$ cat config.mk
export PLATFORM = asap7
export DESIGN_NAME = n_bit_serial_add
export DESIGN_NICKNAME = d
export VERILOG_FILES = /design/src/rtl/n_bit_serial_add.sv
export SDC_FILE = /design/constraint.sdc
export NUM_CORES = 1
export LEC_CHECK = 0
export BUFFER_PORTS_ARGS = -buffer_cell BUFx2_ASAP7_75t_R
export CELL_PAD_IN_SITES_DETAIL_PLACEMENT = 0
export CELL_PAD_IN_SITES_GLOBAL_PLACEMENT = 1
export CORE_UTILIZATION = 40
export CORNER = TC
export CTS_CLUSTER_DIAMETER = 10
export DETAILED_ROUTE_END_ITERATION = 8
export PLACE_DENSITY_LB_ADDON = 0.1
export SYNTH_ARGS = -nofsm -noshare
export SYNTH_HDL_FRONTEND = slang
export SYNTH_SLANG_ARGS = --single-unit
$ cat constraint.sdc
# times in ps, capacitances in fF
create_clock -name clk -period 190 [get_ports clk]
set_input_delay 28.5 -clock clk [delete_from_list [all_inputs] [get_ports clk]]
set_output_delay 28.5 -clock clk [all_outputs]
set_load 5 [all_outputs]
$ cat src/rtl/n_bit_serial_add.sv
// rtl/n_bit_serial_add.sv - bit-serial N-bit unsigned adder, LSB first, one full-adder cell
// Optional signed-overflow output ovf is built when ADD_OVF_EN is defined.
module n_bit_serial_add #(
   parameter int Nsize = 4
) (
   input  logic             clk,
   input  logic             rst,
   input  logic             start,
   input  logic [Nsize-1:0] a,
   input  logic [Nsize-1:0] b,
   output logic             busy,
   output logic             done,
   output logic [Nsize-1:0] sum,
   output logic             cout
`ifdef ADD_OVF_EN
   ,
   output logic             ovf
`endif
);

   localparam int CW = (Nsize > 1) ? $clog2(Nsize) : 1;

   typedef enum logic {IDLE, RUN} state_t;

   state_t           state;
   logic [Nsize-1:0] a_sr;
   logic [Nsize-1:0] b_sr;
   logic [Nsize-1:0] sum_sr;
   logic             carry;
   logic [CW-1:0]    cnt;

   logic             s_bit;
   logic             c_next;
   logic             last;

   // Single full-adder cell working on the current LSBs
   always_comb begin
      s_bit  = a_sr[0] ^ b_sr[0] ^ carry;
      c_next = (a_sr[0] & b_sr[0]) | (a_sr[0] & carry) | (b_sr[0] & carry);
      last   = (cnt == CW'(Nsize - 1));
   end

   always_ff @(posedge clk or posedge rst) begin
      if (rst) begin
         state  <= IDLE;
         a_sr   <= '0;
         b_sr   <= '0;
         sum_sr <= '0;
         carry  <= 1'b0;
         cnt    <= '0;
         busy   <= 1'b0;
         done   <= 1'b0;
         sum    <= '0;
         cout   <= 1'b0;
`ifdef ADD_OVF_EN
         ovf    <= 1'b0;
`endif
      end else begin
         case (state)
            IDLE: begin
               done <= 1'b0;
               if (start) begin
                  a_sr   <= a;
                  b_sr   <= b;
                  sum_sr <= '0;
                  carry  <= 1'b0;
                  cnt    <= '0;
                  busy   <= 1'b1;
                  state  <= RUN;
               end
            end
            RUN: begin
               sum_sr <= {s_bit, sum_sr[Nsize-1:1]};
               a_sr   <= a_sr >> 1;
               b_sr   <= b_sr >> 1;
               carry  <= c_next;
               cnt    <= cnt + 1'b1;
               // Results are published only here, so no partial sum is ever visible
               if (last) begin
                  state <= IDLE;
                  busy  <= 1'b0;
                  done  <= 1'b1;
                  sum   <= {s_bit, sum_sr[Nsize-1:1]};
                  cout  <= c_next;
`ifdef ADD_OVF_EN
                  ovf   <= carry ^ c_next;
`endif
               end
            end
            default: state <= IDLE;
         endcase
      end
   end

endmodule

$ cat asap7_excerpts/config.mk
# Some lines of asap7/config.mk
# A value set with ?= is a default, which the design's own settings replace.
export DONT_USE_CELLS          = *x1p*_ASAP7* *xp*_ASAP7*
export DONT_USE_CELLS          += SDF* ICG*
export IO_PLACER_H             ?= M4
export IO_PLACER_V             ?= M5
export MIN_ROUTING_LAYER       ?= M2
export MIN_CLK_ROUTING_LAYER   ?= M4
export MAX_ROUTING_LAYER       ?= M7
$ cat asap7_excerpts/tech.lef
# Some lines of asap7/lef/asap7_tech_1x_201209.lef
LAYER M1
  TYPE ROUTING ;
  DIRECTION VERTICAL ;
  PITCH 0.036 ;
  WIDTH 0.018 ;
END M1
LAYER M2
  TYPE ROUTING ;
  DIRECTION HORIZONTAL ;
  WIDTH 0.018 ;
  PITCH 0.045 0.036 ;
END M2
LAYER M3
  TYPE ROUTING ;
  DIRECTION VERTICAL ;
  PITCH 0.036 ;
  WIDTH 0.018 ;
END M3
LAYER M4
  TYPE ROUTING ;
  DIRECTION HORIZONTAL ;
  PITCH 0.048 ;
  WIDTH 0.024 ;
END M4
LAYER M5
  TYPE ROUTING ;
  DIRECTION VERTICAL ;
  PITCH 0.048 ;
  WIDTH 0.024 ;
END M5
LAYER M6
  TYPE ROUTING ;
  DIRECTION HORIZONTAL ;
  PITCH 0.064 ;
  WIDTH 0.032 ;
END M6
LAYER M7
  TYPE ROUTING ;
  DIRECTION VERTICAL ;
  PITCH 0.064 ;
  WIDTH 0.032 ;
  TYPE ROUTING ;
  DIRECTION VERTICAL ;
END M7
# Some lines of asap7/lef/asap7sc7p5t_28_R_1x_220121a.lef
SITE asap7sc7p5t
  CLASS CORE ;
  SIZE 0.054 BY 0.270 ;
END asap7sc7p5t
$ cat asap7_excerpts/setRC.tcl
# Some lines of asap7/setRC.tcl
# kohm/um and fF/um, for estimates until the routed wires are extracted.
set_layer_rc -layer M2 -resistance 4.62311E-02 -capacitance 1.84542E-01
set_layer_rc -layer M3 -resistance 3.63251E-02 -capacitance 1.53955E-01
set_layer_rc -layer M4 -resistance 2.03083E-02 -capacitance 1.89434E-01
set_layer_rc -layer M5 -resistance 1.93005E-02 -capacitance 1.71593E-01
set_layer_rc -layer M6 -resistance 1.18619E-02 -capacitance 1.76146E-01
set_layer_rc -layer M7 -resistance 1.25311E-02 -capacitance 1.47030E-01
set_wire_rc -signal -resistance 3.23151E-02 -capacitance 1.73323E-01
set_wire_rc -clock -resistance 5.13971E-02 -capacitance 1.44549E-01
$ cat asap7_excerpts/cells.lib
/* Parts of the Liberty data used for synthesis and timing (excerpt, values as in the source). It
   holds, for a selection of cell families, the type with the most total area after synthesis of the
   first run. Some cells of the worst setup path after synthesis of the first run are included. Some
   of that path's arcs have their delay table, in full. Of an arc's conditions, only those that set
   its delay on the path are kept. All files have the units and conditions of the first. Everything
   else is left out. */
/* asap7/lib/NLDM/asap7sc7p5t_AO_RVT_TT_nldm_211120.lib.gz */
library (asap7sc7p5t_AO_RVT_TT_nldm_211120) {
  delay_model : table_lookup;
  capacitive_load_unit (1,ff);
  leakage_power_unit : "1pW";
  time_unit : "1ps";
  voltage_unit : "1V";
  nom_temperature : 25;
  nom_voltage : 0.7;
  operating_conditions (PVT_0P7V_25C) {
    process : 1;
    temperature : 25;
    voltage : 0.7;
  }
  cell (AOI21x1_ASAP7_75t_R) {
    area : 0.11664;
    leakage_power () {
      value : 126.959;
    }
    pin (Y) {
      direction : output;
      function : "(!A1 * !B) + (!A2 * !B)";
    }
    pin (A1) {
      direction : input;
      capacitance : 1.11252;
      rise_capacitance : 1.09883;
      fall_capacitance : 1.11252;
    }
    pin (A2) {
      direction : input;
      capacitance : 0.963289;
      rise_capacitance : 0.963289;
      fall_capacitance : 0.962465;
    }
    pin (B) {
      direction : input;
      capacitance : 1.13437;
      rise_capacitance : 1.13437;
      fall_capacitance : 1.1324;
    }
  }
}
/* asap7/lib/NLDM/asap7sc7p5t_INVBUF_RVT_TT_nldm_220122.lib.gz */
library (asap7sc7p5t_INVBUF_RVT_TT_nldm_211120) {
  cell (BUFx12f_ASAP7_75t_R) {
    area : 0.26244;
    leakage_power () {
      value : 818.545;
    }
    pin (Y) {
      direction : output;
      function : "A";
    }
    pin (A) {
      direction : input;
      capacitance : 2.34288;
      rise_capacitance : 2.34288;
      fall_capacitance : 2.34141;
    }
  }
}
/* asap7/lib/NLDM/asap7sc7p5t_OA_RVT_TT_nldm_211120.lib.gz */
library (asap7sc7p5t_OA_RVT_TT_nldm_211120) {
  lu_table_template (delay_template_7x7_x1) {
    variable_1 : input_net_transition;
    variable_2 : total_output_net_capacitance;
  }
  cell (OA211x2_ASAP7_75t_R) {
    area : 0.11664;
    leakage_power () {
      value : 158.446;
    }
    pin (Y) {
      direction : output;
      function : "(A1 * B * C) + (A2 * B * C)";
    }
    pin (A1) {
      direction : input;
      capacitance : 0.488092;
      rise_capacitance : 0.483123;
      fall_capacitance : 0.488092;
    }
    pin (A2) {
      direction : input;
      capacitance : 0.516908;
      rise_capacitance : 0.516651;
      fall_capacitance : 0.516908;
    }
    pin (B) {
      direction : input;
      capacitance : 0.393812;
      rise_capacitance : 0.393812;
      fall_capacitance : 0.387549;
    }
    pin (C) {
      direction : input;
      capacitance : 0.404454;
      rise_capacitance : 0.404454;
      fall_capacitance : 0.395856;
    }
  }
  cell (OA21x2_ASAP7_75t_R) {
    area : 0.10206;
    pin (Y) {
      direction : output;
      function : "(A1 * B) + (A2 * B)";
      timing () {
        related_pin : "B";
        timing_sense : positive_unate;
        timing_type : combinational;
        when : "(A1 * !A2)";
        cell_rise (delay_template_7x7_x1) {
          index_1 ("5, 10, 20, 40, 80, 160, 320");
          index_2 ("1.44, 2.88, 5.76, 11.52, 23.04, 46.08, 92.16");
          values ( \
            "21.7928, 25.4705, 31.8497, 43.6419, 66.6094, 112.272, 203.448", \
            "22.9436, 26.6196, 33.0126, 44.8115, 67.7867, 113.45, 204.626", \
            "25.2324, 28.9025, 35.2839, 47.0827, 70.0692, 115.737, 206.917", \
            "29.2952, 33.0099, 39.4472, 51.2875, 74.2873, 119.955, 211.137", \
            "35.3927, 39.2085, 45.718, 57.6294, 80.7269, 126.425, 217.599", \
            "43.9124, 47.909, 54.5765, 66.5786, 89.7647, 135.739, 226.766", \
            "55.1543, 59.5648, 66.5564, 78.8002, 101.9, 147.681, 239.123" \
          );
        }
      }
    }
    pin (A1) {
      direction : input;
      capacitance : 0.554684;
      rise_capacitance : 0.547145;
      fall_capacitance : 0.554684;
    }
    pin (A2) {
      direction : input;
      capacitance : 0.584891;
      rise_capacitance : 0.583924;
      fall_capacitance : 0.584891;
    }
    pin (B) {
      direction : input;
      capacitance : 0.572654;
      rise_capacitance : 0.572654;
      fall_capacitance : 0.565111;
    }
  }
}
/* asap7/lib/NLDM/asap7sc7p5t_SEQ_RVT_TT_nldm_220123.lib */
library (asap7sc7p5t_SEQ_RVT_TT_nldm_220123) {
  lu_table_template (delay_template_7x7) {
    variable_1 : input_net_transition;
    variable_2 : total_output_net_capacitance;
  }
  cell (DFFASRHQNx1_ASAP7_75t_R) {
    area : 0.37908;
    leakage_power () {
      value : 288.555;
    }
    pin (QN) {
      direction : output;
      function : "IQN";
      timing () {
        related_pin : "CLK";
        timing_sense : non_unate;
        timing_type : rising_edge;
        cell_fall (delay_template_7x7) {
          index_1 ("5, 10, 20, 40, 80, 160, 320");
          index_2 ("0.72, 1.44, 2.88, 5.76, 11.52, 23.04, 46.08");
          values ( \
            "52.3163, 58.133, 67.2161, 80.6453, 102.26, 141.037, 216.121", \
            "54.0278, 59.8579, 68.9454, 82.3745, 103.994, 142.767, 217.848", \
            "57.3852, 63.2169, 72.3062, 85.7377, 107.359, 146.133, 221.215", \
            "63.0432, 68.8819, 77.9739, 91.4094, 113.046, 151.79, 226.828", \
            "71.2421, 77.1001, 86.1947, 99.6339, 121.274, 160.028, 235.072", \
            "82.509, 88.3227, 97.4044, 110.844, 132.466, 171.227, 246.26", \
            "97.6352, 103.419, 112.47, 125.896, 147.549, 186.348, 261.403" \
          );
        }
      }
    }
    pin (CLK) {
      direction : input;
      capacitance : 0.462899;
      rise_capacitance : 0.462899;
      fall_capacitance : 0.461096;
    }
    pin (D) {
      direction : input;
      capacitance : 0.561679;
      rise_capacitance : 0.561679;
      fall_capacitance : 0.558755;
    }
    pin (RESETN) {
      direction : input;
      capacitance : 0.73979;
      rise_capacitance : 0.73979;
      fall_capacitance : 0.737324;
    }
    pin (SETN) {
      direction : input;
      capacitance : 1.07945;
      rise_capacitance : 1.07724;
      fall_capacitance : 1.07945;
    }
    ff (IQN,IQNN) {
      clear : "!SETN";
      clocked_on : "CLK";
      next_state : "!D";
      preset : "!RESETN";
    }
  }
}
/* asap7/lib/NLDM/asap7sc7p5t_SIMPLE_RVT_TT_nldm_211120.lib.gz */
library (asap7sc7p5t_SIMPLE_RVT_TT_nldm_211120) {
  lu_table_template (delay_template_7x7_x1) {
    variable_1 : input_net_transition;
    variable_2 : total_output_net_capacitance;
  }
  cell (NAND2x1_ASAP7_75t_R) {
    area : 0.08748;
    leakage_power () {
      value : 91.2355;
    }
    pin (Y) {
      direction : output;
      function : "(!A) + (!B)";
      timing () {
        related_pin : "A";
        timing_sense : negative_unate;
        timing_type : combinational;
        cell_rise (delay_template_7x7_x1) {
          index_1 ("5, 10, 20, 40, 80, 160, 320");
          index_2 ("0.72, 1.44, 2.88, 5.76, 11.52, 23.04, 46.08");
          values ( \
            "10.3771, 13.3413, 19.1228, 30.5845, 53.379, 98.8811, 189.833", \
            "12.0925, 15.154, 20.9162, 32.3863, 55.2153, 100.62, 191.583", \
            "15.7507, 18.7545, 24.5881, 36.0576, 58.8838, 104.254, 195.214", \
            "21.3315, 25.3203, 32.1452, 43.7216, 66.2966, 111.945, 202.613", \
            "29.1912, 34.8475, 43.9521, 58.3469, 81.6269, 126.7, 217.199", \
            "40.4332, 48.1528, 60.5689, 80.4883, 110.823, 157.212, 247.532", \
            "57.4361, 67.6185, 84.5849, 111.54, 153.242, 214.379, 309.309" \
          );
        }
      }
    }
    pin (A) {
      direction : input;
      capacitance : 0.990183;
      rise_capacitance : 0.990183;
      fall_capacitance : 0.953971;
    }
    pin (B) {
      direction : input;
      capacitance : 0.990331;
      rise_capacitance : 0.988843;
      fall_capacitance : 0.990331;
    }
  }
}
# Use of the excerpt's cells after synthesis of the first run
# synth_cell_usage
lib_cell	count	total_area_um2
DFFASRHQNx1	22	8.340
NAND2x1	13	1.137
OA211x2	8	0.933
OA21x2	7	0.714
AOI21x1	6	0.700
BUFx12f	2	0.525
types not in the excerpt (14)	37	3.470
total	95	15.819

# Slew, load and delay along the worst setup path after synthesis of the first run
# OpenSTA, ideal clock, no wires.
# synth_launch
kind	register to register
launch_clock_arrival_ps	0.0
# synth_arcs
lib_cell	arc	edges	in_slew_ps	load_fF	arc_delay_ps	out_arrival_ps
DFFASRHQNx1	CLK -> QN	rise -> fall	0.0	1.11	53.7	53.7
INVx1	A -> Y	fall -> rise	24.7	2.00	19.0	72.7
FAx1	B -> SN	rise -> fall	23.4	1.91	64.9	137.6
NAND2x1	A -> Y	fall -> rise	46.8	0.57	21.8	159.4
OA21x2	B -> Y	rise -> rise	21.3	0.56	23.3	182.6
# synth_capture
arrival_time_ps	182.6
required_time_ps	171.0
path_slack_ps	-11.6

==> key figures, run 1 <==
Worst hold path
  • Min-delay worst type: input pin to async pin

Yosys
  • Synth warn: 1
  • Seq cells post-synth: 22
  • Yosys cell types: 20
  • Cells after Synth: 95
  • Register area share after synthesis: 52.7%
  • Largest family of logic cells by synthesized area: compound AO/OA/AOI/OAI gates
  • Synth Area per Inst: approximately 0.17 um^2
  • Adder-cell share of the synthesized area: 1.29%
  • Post-synthesis xor/xnor area fraction: 0%
  • Post-synthesis compound-gate area fraction: a little over a fifth
  • Simple-Gate Fraction of Synth Area: 13.5%
  • Synthesized cell area: 15.8 um^2

Timing
  • Final worst slack: -16.1 ps
  • Crit path time final: 206 ps
  • Worst slew margin: 76.8%
  • Pins Over Slew Limit: 0
  • Setup TNS: -30.2 ps
  • Layout Skew: 4.65 ps
  • Fmax: about 4900 MHz
  • Slew @ Worst Pin: 74.4 ps
  • Fin crit share: 108%
  • Final setup viols: 2
  • Min Hold Slack: roughly 0.85 ps
  • Hold Violations, Final: 0
  • Setup repair after global routing missed its margin: true

Critical path
  • Crit path DAT: 242 ps
  • RR Startpoint: a_sr[0]
  • Worst Reg-to-Reg Cells: 5
  • Worst-path maximum fanout: 2
  • Critical-path cell list: INVx1 -> FAx1 -> BUFx3 -> NAND2x1 -> OA21x2
  • R2r endpoint: sum[3]
  • Setup CP Type: flip-flop to flip-flop
  • CP Capture Type: flip-flop
  • Crit path launch type: flip-flop
  • R2R Setup Slk: -16 ps
  • Largest stage delay, worst path: 65 ps
  • Slowest cell on crit path: DFFASRHQNx1
  • Req. time, crit path: roughly 230 ps

Route
  • TritonRoute pass-1 iters: 2
  • Final wirelength: roughly 250 um
  • DRT iter0 DRCs: 7
  • M3 WL: between 100 and 150 um
  • Max layer used: M5
  • Routed Antenna Nets: 0
  • Drt via density: 5.28
  • M2 wire length: 97 um
  • # DRC: 0
  • DR WL/cell: about 1.3 um
  • M4 routed WL: ~16 um
  • Total number of vias: 1009

Power and ir drop
  • Comb power frac: 53.8%
  • Flop pwr share: 36.2%
  • Power per standard cell area: 36600 nW/um^2
  • Leakage: ~0.013 uW
  • Internal: about 470 uW
  • Clock power frac: 10.1%
  • Net switching power: 282 uW
  • Switch share: between 30% and 40%
  • Maximum vdd ir drop: 8590 uV

Status
  • Failing checks: negative setup slack
  • Status: finished, violations left

Die
  • Die Y: 8.29 um
  • Die Span X: 8.29 um
  • Core area: approximately 37 um^2
  • Io pins: 18
  • Initial core utilization: 42.9%
  • Die area: 68.7 um^2
  • Core Rows: 22

Clock network
  • CTS tree: done
  • Worst-skew pair later-pin latency: about 48 ps
  • Worst-path clk slew: slightly below 40 ps
  • H-tree depth: 1
  • Root Driver: BUFx2
  • Clock Sinks: 22
  • Max Buffers Root-to-Sink: 2
  • Inserted Clock Buffers: 3

Final layout
  • Nets: 160
  • P&R area growth vs syn: 29.4%
  • Fillers: 207
  • Diodes inserted: 0
  • Fraction of layout cells with a size suffix above 1: about two fifths

Placement
  • Post-DP HPWL: 172 um
  • I/O Buffers: 17
  • GP Congestion: 0.467

GRT
  • Grt total ovfl: 0
  • Gr usage total: 4.81%
  • Vias in the first global route: between 900 and 1000
  • Largest net degree at the start of global routing: 23
  • First-pass GRT wire length: just over 400 um

Run
  • # Max-Cap Violations: 0
-- critical path: cells and delay by family, from the launching register on --
| kind | cells | cell delay, ps |
|---|---|---|
| AO/OA/AOI/OAI | 1 | 23 |
| AND/OR/NAND/NOR | 1 | 11 |
| adder cells (fa/ha/maj) | 1 | 54 |
| buffers and inverters | 2 | 41 |
| flip-flops | 1 | 65 |
-- sequential cells by signal, summed over array words and instances (netlist names) --
register,count
a_sr,4
b_sr,4
busy,1
carry,1
cnt,2
cout,1
done,1
state,1
sum,4
sum_sr,3
-- synth_stat cells --
library cell   n  share of area (%)
DFFASRHQNx1   22                 53
NAND2x1       13                7.2
INVx1         12                3.3
OA211x2        8                5.9
OA21x2         7                4.5
AOI21x1        6                4.4
OAI21x1        5                3.7
OR3x1          4                2.2
BUFx6f         3                2.8
AND2x2         2                1.1
BUFx12f        2                3.3
INVx2          2               0.74
NOR2x1         2                1.1
AO21x1         1               0.55
BUFx4f         1               0.74
FAx1           1                1.3
NOR3x2         1                1.8
OA22x2         1               0.92
OA31x2         1                1.4
TIEHIx1        1               0.28
-- stage by stage --
step | utilization, % | total power (uW) | std cells | setup slack [ps] | instance area (um^2)
floorplan | - | 562 | 116 | -7.91 | 16.7
global placement | 51.3 | 609 | 179 | -11.8 | 18.9
detailed placement | 51.3 | 612 | 179 | -15.7 | 18.9
CTS | 54.6 | 726 | 189 | -16.1 | 20.1
global route | 55.5 | 777 | 191 | -23.4 | 20.5
finish | 55.5 | 750 | 191 | -16.1 | 20.5
-- cells by family after synthesis --
group	Yosys count
compound gates	29
other cells	1
fa+ha+maj	1
simple gates	22
buf+inv	20
flops	22
-- power by group through the flow --
stage	sequential (uW)	combinational [uW]	clock (uW)
final	271	403	75.6
after global routing	275	422	80.2
after CTS	272	377	77.5
after detailed placement	276	336	0
after global placement	275	333	0
after floorplan	276	286	0
-- what timing repair did --
item / in CTS / in global routing
pin swaps: 7 / 2
gates cloned: 1 / 0
setup buffers: 5 / 2
endpoints found under the setup margin: 13 / 7
resized for setup: 5 / 3
hold buffers: 0 / 0
-- layout by cell type (no fill, tap or decap), types with 2 or more instances in the layout --
master,synthesis,routed
BUFx6f,3,2
OA21x2,7,7
OAI21x1,5,5
BUFx2,0,18
OR3x1,4,4
INVx1,12,12
AOI21x1,6,6
TIEHIx1,1,22
NAND2x1,13,13
OA211x2,8,8
BUFx3,0,14
NOR2x1,2,2
DFFASRHQNx1,22,22
-- worst max-delay path by stage --
stage                  from        end  slack [ps]  cells after the start
floorplan           a_sr[0]     sum[3]          -8                      4
global placement    a_sr[0]  sum_sr[3]         -12                      4
detailed placement  a_sr[0]  sum_sr[3]         -16                      4
CTS                 a_sr[0]     sum[3]         -16                      4
global route        a_sr[0]     sum[3]         -23                      5
finish              a_sr[0]     sum[3]         -16                      5
-- routing by layer --
layer  vias to the layer above  track usage [%]
M2                         576             9.92
M4                          10             1.95
M5                           0             2.11
M3                          34             9.65
M1                         389                -
M7                           -                0
M6                           0                0
-- layout make-up --
cell class | instances | area [um^2] | share of cell area [%]
clock buffers | 4 | 0.394 | 1.92
inverters | 14 | 0.685 | 3.35
multi-input cells | 53 | 5.93 | 29.0
flip-flops and latches | 22 | 8.34 | 40.7
well taps | 44 | 1.28 | 6.27
tie cells | 22 | 0.962 | 4.70
repair buffers | 32 | 2.87 | 14.0
No activity file was read; power rests on OpenSTA's default activity.
==> run 2, diff against run 1 <==
--- a/config.mk
+++ b/config.mk
@@ -8,6 +8,7 @@
 export BUFFER_PORTS_ARGS = -buffer_cell BUFx2_ASAP7_75t_R
 export CELL_PAD_IN_SITES_DETAIL_PLACEMENT = 0
 export CELL_PAD_IN_SITES_GLOBAL_PLACEMENT = 1
+export CORE_MARGIN = 1.5
 export CORE_UTILIZATION = 40
 export CORNER = TC
 export CTS_CLUSTER_DIAMETER = 10
==> key figures, run 2 (synthesis results as in run 1) <==
GRT
  • Grt total ovfl: 0
  • Gr usage total: 3.89%
  • First-pass GRT wire length: 438 um
  • Largest net degree at the start of global routing: 23
  • Vias in the first global route: 986

Critical path
  • Largest stage delay, worst path: 69 ps
  • Req. time, crit path: approximately 230 ps
  • R2R Setup Slk: -17 ps
  • Crit path launch type: flip-flop
  • CP Capture Type: flip-flop
  • R2r endpoint: sum[3]
  • Crit path DAT: ~240 ps
  • Critical-path cell list: INVx2 -> FAx1 -> BUFx3 -> NAND2x1 -> OA21x2
  • Worst Reg-to-Reg Cells: 5
  • Worst-path maximum fanout: 2
  • Setup CP Type: flip-flop to flip-flop
  • RR Startpoint: b_sr[0]
  • Slowest cell on crit path: DFFASRHQNx1

Placement
  • Post-DP HPWL: 186 um
  • GP Congestion: 0.479
  • I/O Buffers: 17
  • Inst Count DP: approximately 180

Clock network
  • CTS tree: done
  • Hold buffer count at cts: 0
  • Worst-path clk slew: 37 ps
  • Root Driver: BUFx2
  • H-tree depth: 1
  • Worst-skew pair later-pin latency: 47 ps
  • Clock Sinks: 22
  • Inserted Clock Buffers: 3
  • Max Buffers Root-to-Sink: 2

Die
  • Die area: ~86 um^2
  • Io pins: 18
  • Initial core utilization: 42.5%
  • Core area: around 37 um^2
  • Core Rows: 22
  • Die Y: between 9 and 10 um
  • Die Span X: 9.29 um

Route
  • TritonRoute pass-1 iters: 3
  • DRT iter0 DRCs: 24
  • Total number of vias: 979
  • Routed Antenna Nets: 0
  • Final wirelength: 271 um
  • # DRC: 0
  • Drt via density: 5.21
  • DR WL/cell: 1.44 um

Timing
  • Slew @ Worst Pin: between 70 and 80 ps
  • Final setup viols: 2
  • Min Hold Slack: 2.25 ps
  • Setup repair after global routing missed its margin: true
  • Worst slew margin: 76.1%
  • Final worst slack: -16.7 ps
  • Fin crit share: 109%
  • Crit path time final: 207 ps
  • Layout Skew: between 3 and 4 ps
  • Hold Violations, Final: 0
  • Fmax: a little under 5000 MHz
  • Pins Over Slew Limit: 0

Final layout
  • Post-Layout Cell Count: 188
  • Most frequent cells in the layout: 22 x DFFASRHQNx1, 22 x TIEHIx1, 16 x BUFx3
  • Top flop regs: a_sr (4), b_sr (4), sum (4)
  • Fraction of layout cells with a size suffix above 1: 40.3%
  • Nets: 157
  • P&R area growth vs syn: 26.3%
  • Diodes inserted: 0
  • Core Util, Final: 53.7%

Run
  • # Max-Cap Violations: 0

Power and ir drop
  • Maximum vdd ir drop: 7880 uV
  • Leakage: ~0.012 uW
  • Power per standard cell area: approximately 36000 nW/um^2

Status
  • Failing checks: negative setup slack
  • Status: finished, violations left

Worst hold path
  • Min-delay worst type: input pin to async pin
[run 2: final cells by class]
class / instances / area (um^2)
sequential: 22 / 8.34
tie: 22 / 0.962
timing repair buffer: 29 / 2.42
fill: 207 / 17.2
multi-input combinational: 53 / 5.88
tap: 44 / 1.28
clock buffer: 4 / 0.394
inverter: 14 / 0.700
[run 2: worst max-delay path: cells and delay by family, from the launching register on]
| kind | cells | cell delay [ps] |
|---|---|---|
| flip-flops | 1 | 69 |
| AO/OA/AOI/OAI | 1 | 23 |
| buffers and inverters | 2 | 37 |
| adder cells (fa/ha/maj) | 1 | 56 |
| AND/OR/NAND/NOR | 1 | 10 |
[run 2: per-stage QoR]
stage | total power, uW | instance area, um^2 | setup WS (ps) | TNS [ps]
after floorplan | 562 | 16.7 | -7.91 | -7.91
after CTS | 699 | 19.4 | -16.5 | -30.0
after global placement | 606 | 18.9 | -12.8 | -21.3
after detailed placement | 611 | 18.9 | -19.0 | -33.9
after global routing | 756 | 20.0 | -24.5 | -48.1
final | 725 | 20.0 | -16.7 | -32.1
[run 2: timing repair]
action / in CTS / in global routing
setup buffers: 1 / 4
resized for setup: 2 / 7
gates cloned: 0 / 1
endpoints found under the setup margin: 2 / 12
pin swaps: 1 / 0
[run 2: power by group]
group          internal, uW  switching [uW]
registers               226            48.0
logic                   188             189
clock network          34.0            40.9
total                   448             277
[run 2: routing by layer]
layer  global-route usage, %  vias up  wire length [um]
M7                         0        -                 0
M6                         0        0                 0
M5                      1.45        0                 8
M4                      1.44       12                11
M3                      8.23       27               137
M2                      7.78      558               113
M1                         -      382                 -
[run 2: how the worst max path moves through the flow]
| stage | from | endpoint | slack [ps] |
|---|---|---|---|
| 2_1_floorplan | a_sr[0] | sum[3] | -8 |
| 3_3_place_gp | a_sr[0] | sum_sr[3] | -13 |
| 3_5_place_dp | a_sr[0] | sum_sr[3] | -19 |
| 4_1_cts | b_sr[0] | sum[3] | -17 |
| 5_1_grt | b_sr[0] | sum_sr[3] | -25 |
| 6_report | b_sr[0] | sum[3] | -17 |
